--- src/rtl/round_pkg.sv ---
// Shared types and width helpers for the round controller.
package round_pkg;

  typedef enum logic [2:0] {
    IDLE,
    ARMED,
    WAIT_KEY,
    JUDGE,
    RESULT,
    OVER
  } round_state_t;

  localparam int unsigned DEF_TICK_DIV     = 50_000_000;
  localparam int unsigned DEF_TIME_LIMIT   = 10;
  localparam int unsigned DEF_DEBOUNCE_CYC = 1_000_000;
  localparam int unsigned DEF_LIVES        = 3;

  // Bits needed to hold 0..max_val, never less than one.
  function automatic int unsigned width_for(input int unsigned max_val);
    return (max_val == 0) ? 1 : $clog2(max_val + 1);
  endfunction

endpackage

--- src/rtl/round_ctrl_if.sv ---
// Strobe/result handshake between the round controller and the judge.
interface round_ctrl_if;
  logic judge_same;
  logic judge_diff;
  logic judge_win;
  logic judge_lose;

  modport master (output judge_same, judge_diff, input judge_win, judge_lose);
  modport slave  (input judge_same, judge_diff, output judge_win, judge_lose);
endinterface

--- src/rtl/round_ctrl_key_debounce.sv ---
// One push-button: 2-FF synchroniser, stability counter, press pulse on 1->0.
module key_debounce
  import round_pkg::*;
#(
  parameter int unsigned DEBOUNCE_CYC = 1_000_000
) (
  input  logic clk,
  input  logic rst_n,
  input  logic key_n_i,
  output logic level_o,
  output logic press_o
);
  localparam int unsigned CNT_W = width_for(DEBOUNCE_CYC);
  localparam logic [CNT_W-1:0] CNT_LAST = CNT_W'(DEBOUNCE_CYC - 1);

  logic             sync1_q, sync2_q;
  logic             level_q, level_d;
  logic             press_q, press_d;
  logic [CNT_W-1:0] cnt_q, cnt_d;

  // The counter only advances while the synchronised sample disagrees with the accepted level.
  always_comb begin
    level_d = level_q;
    press_d = 1'b0;
    cnt_d   = '0;
    if (sync2_q != level_q) begin
      if (cnt_q == CNT_LAST) begin
        level_d = sync2_q;
        press_d = ~sync2_q;
      end else begin
        cnt_d = cnt_q + 1'b1;
      end
    end
  end

  always_ff @(posedge clk or negedge rst_n) begin
    if (!rst_n) begin
      sync1_q <= 1'b1;
      sync2_q <= 1'b1;
      level_q <= 1'b1;
      press_q <= 1'b0;
      cnt_q   <= '0;
    end else begin
      sync1_q <= key_n_i;
      sync2_q <= sync1_q;
      level_q <= level_d;
      press_q <= press_d;
      cnt_q   <= cnt_d;
    end
  end

  assign level_o = level_q;
  assign press_o = press_q;

endmodule

--- src/rtl/round_ctrl.sv ---
// Game-round sequencer: key conditioning, countdown, one judge strobe, score and lives.
module round_ctrl
  import round_pkg::*;
#(
  parameter int unsigned TICK_DIV     = 50_000_000,
  parameter int unsigned TIME_LIMIT   = 10,
  parameter int unsigned DEBOUNCE_CYC = 1_000_000,
  parameter int unsigned LIVES        = 3,
  parameter int unsigned SCORE_W      = 8
) (
  input  logic                             clk,
  input  logic                             rst_n,
  input  logic                             key_same_n,
  input  logic                             key_diff_n,
  input  logic                             new_game,
  input  logic                             round_start,
  round_ctrl_if.master                     jdg,
  output logic                             round_done,
  output logic                             round_won,
  output logic                             timeout,
  output logic [width_for(TIME_LIMIT)-1:0] time_left,
  output logic [SCORE_W-1:0]               score,
  output logic [width_for(LIVES)-1:0]      lives,
  output logic                             busy,
  output logic                             game_over
);
  localparam int unsigned TL_W   = width_for(TIME_LIMIT);
  localparam int unsigned LV_W   = width_for(LIVES);
  localparam int unsigned TICK_W = width_for(TICK_DIV - 1);
  localparam logic [TICK_W-1:0] TICK_LAST = TICK_W'(TICK_DIV - 1);

  // Index 0 is the "same" key, index 1 the "diff" key.
  logic [1:0] key_n, key_level, key_press;
  assign key_n = {key_diff_n, key_same_n};

  for (genvar gi = 0; gi < 2; gi++) begin : g_key
    key_debounce #(.DEBOUNCE_CYC(DEBOUNCE_CYC)) u_db (
      .clk     (clk),
      .rst_n   (rst_n),
      .key_n_i (key_n[gi]),
      .level_o (key_level[gi]),
      .press_o (key_press[gi])
    );
  end

  round_state_t      st_q, st_d;
  logic [TICK_W-1:0] tick_q, tick_d;
  logic [TL_W-1:0]   time_left_q, time_left_d;
  logic [SCORE_W-1:0] score_q, score_d, score_inc;
  logic [LV_W-1:0]   lives_q, lives_d, lives_dec;
  logic              won_q, won_d, timeout_q, timeout_d;
  logic              jsame_q, jsame_d, jdiff_q, jdiff_d;
  logic              expired, judge_ok;

  assign score_inc = (&score_q) ? score_q : score_q + 1'b1;
  assign lives_dec = (lives_q != '0) ? lives_q - 1'b1 : lives_q;
  assign expired   = (time_left_q == '0);
  // A contradictory judge answer (win and lose together) counts against the player.
  assign judge_ok  = jdg.judge_win & ~jdg.judge_lose;

  always_comb begin
    st_d        = st_q;
    tick_d      = tick_q;
    time_left_d = time_left_q;
    score_d     = score_q;
    lives_d     = lives_q;
    won_d       = won_q;
    timeout_d   = timeout_q;
    jsame_d     = 1'b0;
    jdiff_d     = 1'b0;

    if (st_q == ARMED || st_q == WAIT_KEY) begin
      if (tick_q == TICK_LAST) begin
        tick_d = '0;
        if (!expired) time_left_d = time_left_q - 1'b1;
      end else begin
        tick_d = tick_q + 1'b1;
      end
    end

    unique case (st_q)
      IDLE: if (round_start) begin
        st_d        = ARMED;
        time_left_d = TL_W'(TIME_LIMIT);
        tick_d      = '0;
        won_d       = 1'b0;
        timeout_d   = 1'b0;
      end
      ARMED, WAIT_KEY: begin
        if (st_q == WAIT_KEY && (|key_press)) begin
          st_d    = JUDGE;
          jsame_d = key_press[0];
          jdiff_d = key_press[1];
        end else if (expired) begin
          st_d      = RESULT;
          timeout_d = 1'b1;
          won_d     = 1'b0;
          lives_d   = lives_dec;
        end else if (st_q == ARMED && (&key_level)) begin
          st_d = WAIT_KEY;
        end
      end
      JUDGE: begin
        st_d = RESULT;
        if (judge_ok) begin
          won_d   = 1'b1;
          score_d = score_inc;
        end else begin
          lives_d = lives_dec;
        end
      end
      RESULT:  st_d = (lives_q == '0) ? OVER : IDLE;
      OVER:    st_d = OVER;
      default: st_d = IDLE;
    endcase

    if (new_game) begin
      st_d        = IDLE;
      tick_d      = '0;
      time_left_d = '0;
      score_d     = '0;
      lives_d     = LV_W'(LIVES);
      won_d       = 1'b0;
      timeout_d   = 1'b0;
      jsame_d     = 1'b0;
      jdiff_d     = 1'b0;
    end
  end

  always_ff @(posedge clk or negedge rst_n) begin
    if (!rst_n) begin
      st_q        <= IDLE;
      tick_q      <= '0;
      time_left_q <= '0;
      score_q     <= '0;
      lives_q     <= LV_W'(LIVES);
      won_q       <= 1'b0;
      timeout_q   <= 1'b0;
      jsame_q     <= 1'b0;
      jdiff_q     <= 1'b0;
    end else begin
      st_q        <= st_d;
      tick_q      <= tick_d;
      time_left_q <= time_left_d;
      score_q     <= score_d;
      lives_q     <= lives_d;
      won_q       <= won_d;
      timeout_q   <= timeout_d;
      jsame_q     <= jsame_d;
      jdiff_q     <= jdiff_d;
    end
  end

  assign jdg.judge_same = jsame_q;
  assign jdg.judge_diff = jdiff_q;
  assign round_done     = (st_q == RESULT);
  assign round_won      = won_q;
  assign timeout        = timeout_q;
  assign time_left      = time_left_q;
  assign score          = score_q;
  assign lives          = lives_q;
  assign busy           = (st_q == ARMED) || (st_q == WAIT_KEY) || (st_q == JUDGE) || (st_q == RESULT);
  assign game_over      = (st_q == OVER);

endmodule

--- src/flat_wrapper.sv ---
// flat-port wrapper written by rule: the top's interface ports become plain ports
module round_ctrl_flat import round_pkg::*;
#(
  parameter int unsigned TICK_DIV     = 50_000_000,
  parameter int unsigned TIME_LIMIT   = 10,
  parameter int unsigned DEBOUNCE_CYC = 1_000_000,
  parameter int unsigned LIVES        = 3,
  parameter int unsigned SCORE_W      = 8
)
  (clk, rst_n, key_same_n, key_diff_n, new_game, round_start, round_done, round_won, timeout, time_left, score, lives, busy, game_over, jdg_judge_same, jdg_judge_diff, jdg_judge_win, jdg_judge_lose);
  round_ctrl_if jdg_i ();
  input  logic clk;
  input  logic rst_n;
  input  logic key_same_n;
  input  logic key_diff_n;
  input  logic new_game;
  input  logic round_start;
  output logic round_done;
  output logic round_won;
  output logic timeout;
  output logic [width_for(TIME_LIMIT)-1:0] time_left;
  output logic [SCORE_W-1:0] score;
  output logic [width_for(LIVES)-1:0] lives;
  output logic busy;
  output logic game_over;
  output wire logic [$bits(jdg_i.judge_same)-1:0] jdg_judge_same;
  output wire logic [$bits(jdg_i.judge_diff)-1:0] jdg_judge_diff;
  input wire logic [$bits(jdg_i.judge_win)-1:0] jdg_judge_win;
  input wire logic [$bits(jdg_i.judge_lose)-1:0] jdg_judge_lose;
  assign jdg_judge_same = jdg_i.judge_same;
  assign jdg_judge_diff = jdg_i.judge_diff;
  assign jdg_i.judge_win = jdg_judge_win;
  assign jdg_i.judge_lose = jdg_judge_lose;
  round_ctrl #(.TICK_DIV(TICK_DIV), .TIME_LIMIT(TIME_LIMIT), .DEBOUNCE_CYC(DEBOUNCE_CYC), .LIVES(LIVES), .SCORE_W(SCORE_W)) u_core (.clk(clk), .rst_n(rst_n), .key_same_n(key_same_n), .key_diff_n(key_diff_n), .new_game(new_game), .round_start(round_start), .jdg(jdg_i), .round_done(round_done), .round_won(round_won), .timeout(timeout), .time_left(time_left), .score(score), .lives(lives), .busy(busy), .game_over(game_over));
endmodule
--- config.mk ---
export PLATFORM = ihp-sg13g2
export DESIGN_NAME = round_ctrl_flat
export DESIGN_NICKNAME = d
export VERILOG_FILES = /design/src/rtl/round_pkg.sv /design/src/rtl/round_ctrl_if.sv /design/src/rtl/round_ctrl_key_debounce.sv /design/src/rtl/round_ctrl.sv /design/src/flat_wrapper.sv
export SDC_FILE = /design/constraint.sdc
export NUM_CORES = 1
export LEC_CHECK = 0
export ABC_AREA = 1
export BUFFER_PORTS_ARGS = -buffer_cell sg13g2_buf_2
export CAP_MARGIN = 25
export CORE_ASPECT_RATIO = 0.9
export CORE_MARGIN = 20
export CORE_UTILIZATION = 45
export CTS_CLUSTER_SIZE = 6
export DETAILED_ROUTE_END_ITERATION = 7
export GPL_TIMING_DRIVEN = 0
export SYNTH_ARGS = -nofsm -noshare
export SYNTH_HDL_FRONTEND = slang
export SYNTH_SLANG_ARGS = --single-unit
--- constraint.sdc ---
create_clock -name clk -period 2.1 [get_ports clk]
set_clock_uncertainty 0.2 [all_clocks]
set_input_delay 0.105 -clock clk [delete_from_list [all_inputs] [get_ports clk]]
set_output_delay 0.105 -clock clk [all_outputs]
set_load 0.005 [all_outputs]
# --- Word level (Yosys, flattened, before mapping) ---
# Index checks and enable logic that the tools add are counted.
word_totals:
  ff_bits: 95
  inputBits: 8
  output_inout_bits: 21
  wordCells: 123
classes:
  n_addsub: 6
  eq_ne: 17
  n_mux: 52
  bitwise_logic: 4
  reduce_logical: 25
ops:
  columns: ["cell", "n"]
  rows:
  - ["26-bit two-way mux", 5]
  - ["20-bit two-way mux", 4]
  - ["20-bit by 1-bit adder with 20-bit output, second input constant", 2]
  - ["20-bit == test, second input constant", 2]
  - ["8-bit two-way mux", 4]
  - ["26-bit by 1-bit adder with 26-bit output, second input constant", 1]
  - ["26-bit == test, second input constant", 1]
  - ["4-bit two-way mux", 6]
  - ["1-bit two-way mux", 18]
  - ["3-bit two-way mux", 6]
  - ["3-bit case mux with 5 select lines", 1]
  - ["2-bit two-way mux", 5]
  - ["3-bit inequality test, second input constant", 3]
  - ["8-bit by 1-bit adder with 8-bit output, second input constant", 1]
  - ["2-bit AND reduction", 4]
  - ["4-bit AND reduction", 2]
  - ["8-bit AND reduction", 1]
  - ["3-bit by 2-bit == test with 1-bit output, second input constant", 2]
  - ["3-bit == test, second input constant", 2]
  - ["3-bit by 2-bit inequality test with 1-bit output, second input constant", 2]
  - ["2-bit nonzero test", 3]
  - ["3-bit nonzero test", 2]
  - ["5-bit by 2-bit inequality test with 1-bit output, second input constant", 1]
  - ["5-bit AND reduction", 1]
  - ["18 further kinds", 25]

# --- Longest topological paths before layout ---
logic_depth:
  depth_word: 7
  mapped_depth: 18
  mapped_depth_nobuf: 18

# --- Modules after synthesis ---
# A second synthesis with hierarchy kept.
hier_totals:
  cells_unflattened: 520
  area_unflattened_um2: 8115.8
by_module_without_submodules:
  columns: ["mod", "n_inst", "cells_each", "area_each_um2", "seq_area_each_um2"]
  rows:
  - ["round_ctrl", 1, 284, 4218.4, 2302.5]
  - ["key_debounce", 2, 118, 1948.7, 1175.7]

# --- Least setup slack after synthesis ---
# Ideal clock, no wire load.
synth_timing:
  kind: "register to register"
  startpoint: "register u_core.st_q[2]"
  endpoint: "register u_core.tick_q[25]"
  setup_ns: 0.120
  t_arrival_ns: 1.628
  t_required_ns: 1.780
  setup_slack_ns: 0.153
  stages_incl_launch_ff: 14
  n_path_buf: 1
  period_less_slack_ns: 1.947
  path_cell_list: "dfrbpq_1 buf_16 nor3_2 nor2_2 nor2_2 nand4_1 nor3_2 nand3_1 nor3_2 nand3_1 nor3_2 nand2_2 nand2_2 nor2b_2"
synth_between:
  elab_chain_len: 6
  word_cells_on_any_way: 8
  cone_classes: "2 x eq/ne; 4 x mux; 2 x reduce/logical"
synth_lines:
  columns: ["element", "line", "text"]
  rows:
  - ["start, declared", "round_ctrl.sv:46", "round_state_t st_q, st_d;"]
  - ["start signal, assigned", "round_ctrl.sv:142", "st_q <= st_d;"]
  - ["3-bit by 1-bit == test with 1-bit output or 3-bit by 2-bit == test with 1-bit output (tied branches)", "round_ctrl.sv:72", "if (st_q == ARMED || st_q == WAIT_KEY) begin"]
  - ["1-bit logical OR", "round_ctrl.sv:72", null]
  - ["26-bit two-way mux", "round_ctrl.sv:72", null]
  - ["26-bit two-way mux", "round_ctrl.sv:82", "IDLE: if (round_start) begin"]
  - ["26-bit two-way mux (*)", "round_ctrl.sv:81", "unique case (st_q)"]
  - ["26-bit two-way mux (*)", "round_ctrl.sv:117", "if (new_game) begin"]
  - ["via u_core.tick_d[25]", "round_ctrl.sv:47", "logic [TICK_W-1:0] tick_q, tick_d;"]
  - ["end signal, assigned", "round_ctrl.sv:143", "tick_q <= tick_d;"]
  - ["end, declared", "round_ctrl.sv:47", null]
# The timed path passes the listed nets; every way through them passes the cells marked *.
# A chain may end at the register's enable or synchronous reset.

# --- Worst setup path in the final report ---
# Ends and elaborated chain as after synthesis.

==> flow_metrics.env <==
export IMPL_grt_usage_pct=5.83
export IMPL_dr_wl_metal4_microns=168
export IMPL_vias=3576
export IMPL_crit_required_ns=2.08
export IMPL_fin_crit_ns=2.09
export IMPL_crit_end="u_core.tick_q[25]"
export IMPL_worst_pin_slew_ns=0.244
export IMPL_max_freq_ghz=0.478
export IMPL_dieHeight_microns=167
export IMPL_yosysTopAreaCellShare_pct=57.4
export IMPL_drc_errors=0
export IMPL_critPathArrivalTime_ns=2.07
export IMPL_min_path_type="register to register"
export IMPL_gp_congestion=0.480
export IMPL_top_layer="Metal4"
export IMPL_dieArea_sq_um=30400
export IMPL_final_max_slew_viol_count=0
export IMPL_violations="hold timing, fanout limit"
export IMPL_routedWlPerCell_microns=20.8
export IMPL_grt_pass1_vias=3544
export IMPL_final_common_cell="nor2_1"
export IMPL_critical_path_class="register to register"
export IMPL_overflow=0
export IMPL_relSlewSlack_pct=90.3
export IMPL_antenna_found_initial=0
export IMPL_postLayoutCoreUtil_pct=56.2
export IMPL_r2r_cells=14
export IMPL_grt_pass1_wl_microns=21000
export IMPL_initial_core_util_pct=47.5
export IMPL_grt_max_degree=17
export IMPL_coreArea_sq_um=17100
export IMPL_final_cell_mix="nor2_1 (94), dfrbpq_1 (91), inv_1 (81)"
export IMPL_crit_start="u_core.st_q[2]"
export IMPL_portBuffers=27
export IMPL_synth_seq_cells=95
export IMPL_reg2reg_from="u_core.st_q[2]"
export IMPL_yosys_top_cells_area="dfrbpq_1 (57%), nor2_1 (8.8%), nor3_1 (8.2%)"
export IMPL_final_antenna_net_count=0
export IMPL_drive_gt1_share_pct=15.8
export IMPL_cts_buffers_inserted=17
export IMPL_yosysWarnings=1
export IMPL_avgSynthCellArea_sq_um=15.7
export IMPL_wirelength_microns=12700
export IMPL_final_min_period_over_clock_period_pct=99.5
export IMPL_drv_cap=0
export IMPL_status="finished, violations left"
export IMPL_final_hold_viol_count=1
export IMPL_clk_transition_reported_paths_ns=0.03
export IMPL_clockRootBuffer="buf_8"
export IMPL_pwr_density_cell_nw_per_um2=484
export IMPL_endpoint_kind="register"
export IMPL_place_area_sq_um=8510
export IMPL_stdcell_count=609
export IMPL_worst_hold_slack_ns=-0.00195
export IMPL_peakVddDrop_v=0.0141
export IMPL_sw_frac_of_total_pct=17.1
export IMPL_h_tree_depth=4
export IMPL_crit_path_max_fanout=6
export IMPL_final_area_sq_um=9600
export IMPL_first_pass_iters=4
export IMPL_initialDrtViolationCount=137
export IMPL_antennaDiodeCount=0
export IMPL_drv_fanout=1
export IMPL_clock_latency_ns=0.30
export IMPL_clock_sinks=95
export IMPL_worst_r2r_endpoint="u_core.tick_q[25]"
export IMPL_p_sw_mw=0.797
export IMPL_wl_metal2_microns=6930
export IMPL_io_pins=29
export IMPL_p_int_mw=3.85
export IMPL_viasPerCell=5.87
export IMPL_combPwrFrac_pct=8.2
export IMPL_final_setup_viol_count=0
export IMPL_die_width_microns=181
export IMPL_placed_cells=565
export IMPL_areaGrowthSynthToFinish_pct=18.5
export IMPL_rsz0062_at_grt="true"
export IMPL_cts_tree="done"
export IMPL_synth_seq_area_share_pct=57.4
export IMPL_p_seq_share_pct=55.8
export IMPL_cts_path_max_buffers=2
export IMPL_yosysTopAreaCell="dfrbpq_1"
export IMPL_syn_num_nets=524
export IMPL_syn_inst=516
export IMPL_leakage_nw=518
export IMPL_row_count=32
export IMPL_nets=618
export IMPL_total_power_mw=4.65
export IMPL_setup_worst_path_start_class="register"
export IMPL_hpwl_microns=9240
export IMPL_routed_wl_metal3_microns=5580
export IMPL_synth_distinct_cells=27
export IMPL_rrSetupSlack_ns=0.009
export IMPL_syn_cell_area_sq_um=8100
export IMPL_clkPwrFrac_pct=36.0
export IMPL_nWellTaps=0
-- worst min-delay path by stage --
stage / startpoint / end / slack (ns) / cells past startpoint
finish: u_core.g_key[0].u_db.sync1_q / u_core.g_key[0].u_db.sync2_q / -0.002 / 0
global route: u_core.g_key[0].u_db.sync1_q / u_core.g_key[0].u_db.sync2_q / 0.006 / 0
CTS: u_core.g_key[0].u_db.sync1_q / u_core.g_key[0].u_db.sync2_q / 0.0003 / 0
detailed placement: u_core.g_key[0].u_db.sync1_q / u_core.g_key[0].u_db.sync2_q / -0.008 / 0
global placement: u_core.g_key[0].u_db.sync1_q / u_core.g_key[0].u_db.sync2_q / -0.007 / 0
floorplan: key_same_n / u_core.g_key[0].u_db.sync1_q / -0.04 / 1
-- synthesized netlist by cell type (all sizes together) --
library cell,count
and3,1
inv,84
nor4,4
nand2,59
nand4,9
dfrbpq,95
nand3,11
o21ai,16
a21oi,14
and2,1
nor2,100
nor3,81
nand3b,3
xor2,2
xnor2,3
nor2b,20
buf,6
nand2b,5
a221oi,1
or4,1
-- power groups by stage --
stage          combinational (mW)  sequential [mW]  clock, mW
6_report                    0.382             2.60       1.67
5_1_grt                     0.436             2.60       1.77
4_1_cts                     0.372             2.59       1.69
3_5_place_dp                0.361             2.61          0
3_3_place_gp                0.340             2.61          0
2_1_floorplan               0.220             2.61          0
-- registers in the layout, indices dropped and copies added, names as in the netlist --
signal / cells
u_core.g_key.u_db.cnt_q: 40
u_core.g_key.u_db.level_o: 2
u_core.g_key.u_db.press_o: 2
u_core.g_key.u_db.sync1_q: 2
u_core.g_key.u_db.sync2_q: 2
u_core.jdg.judge_diff: 1
u_core.jdg.judge_same: 1
u_core.lives: 2
u_core.round_won: 1
u_core.score: 8
u_core.st_q: 3
u_core.tick_q: 26
u_core.time_left: 4
u_core.timeout: 1
-- logic make-up after synthesis --
logic type | Yosys count | synth area share, %
and+or+nand+nor | 295 | 31.4
AOI/OAI and AO/OA | 31 | 3.54
buffers and inverters | 90 | 6.74
DFF | 95 | 57.4
xor gates and xnor gates | 5 | 0.896
-- metrics by stage --
stage / worst slack (ns) / hold slack (ns) / setup TNS, ns
after global routing: -0.0704 / 0.00567 / -0.193
after detailed placement: -0.129 / -0.00782 / -0.397
after global placement: -0.0989 / -0.00672 / -0.177
after floorplan: 0.153 / -0.0442 / 0
after CTS: 0.00337 / 0.000260 / 0
final: 0.00947 / -0.00195 / 0
-- repair_timing --
action,CTS,global route
endpoints found under the setup margin,7,16
setup buffers,4,17
hold buffers,6,0
pin swaps,4,15
gates resized for setup,5,20
hold endpoints to repair,13,0
-- worst max-delay path, stage by stage, from the launching register on --
cell and delay, ns:
dfrbpq_2 0.19, buf_16 0.08, nor3_2 0.11, nor2_2 0.09, nor2_2 0.09, nand4_1 0.21
nor3_2 0.14, nand3_1 0.11, buf_4 0.11, nor3_2 0.12, nand3_1 0.14, nor3_2 0.18
nand2_2 0.10, nand2_2 0.03, nor2b_2 0.09
-- final cells by class --
class / count / area (sq um)
flip-flops and latches: 95 / 4660
inverters: 84 / 468
multi-input cells: 331 / 2980
plain buffers: 6 / 81.6
fillers: 926 / 7470
repair buffers: 75 / 655
clock inverters: 1 / 5.44
clock buffers: 17 / 749
-- routing by layer --
metal | vias to the layer above | global-route usage (%)
Metal5 | - | 0
Metal3 | 52 | 9.32
Metal4 | 0 | 0
Metal1 | 1921 | -
Metal2 | 1603 | 14.6
Power figures use the tool's default switching activity.
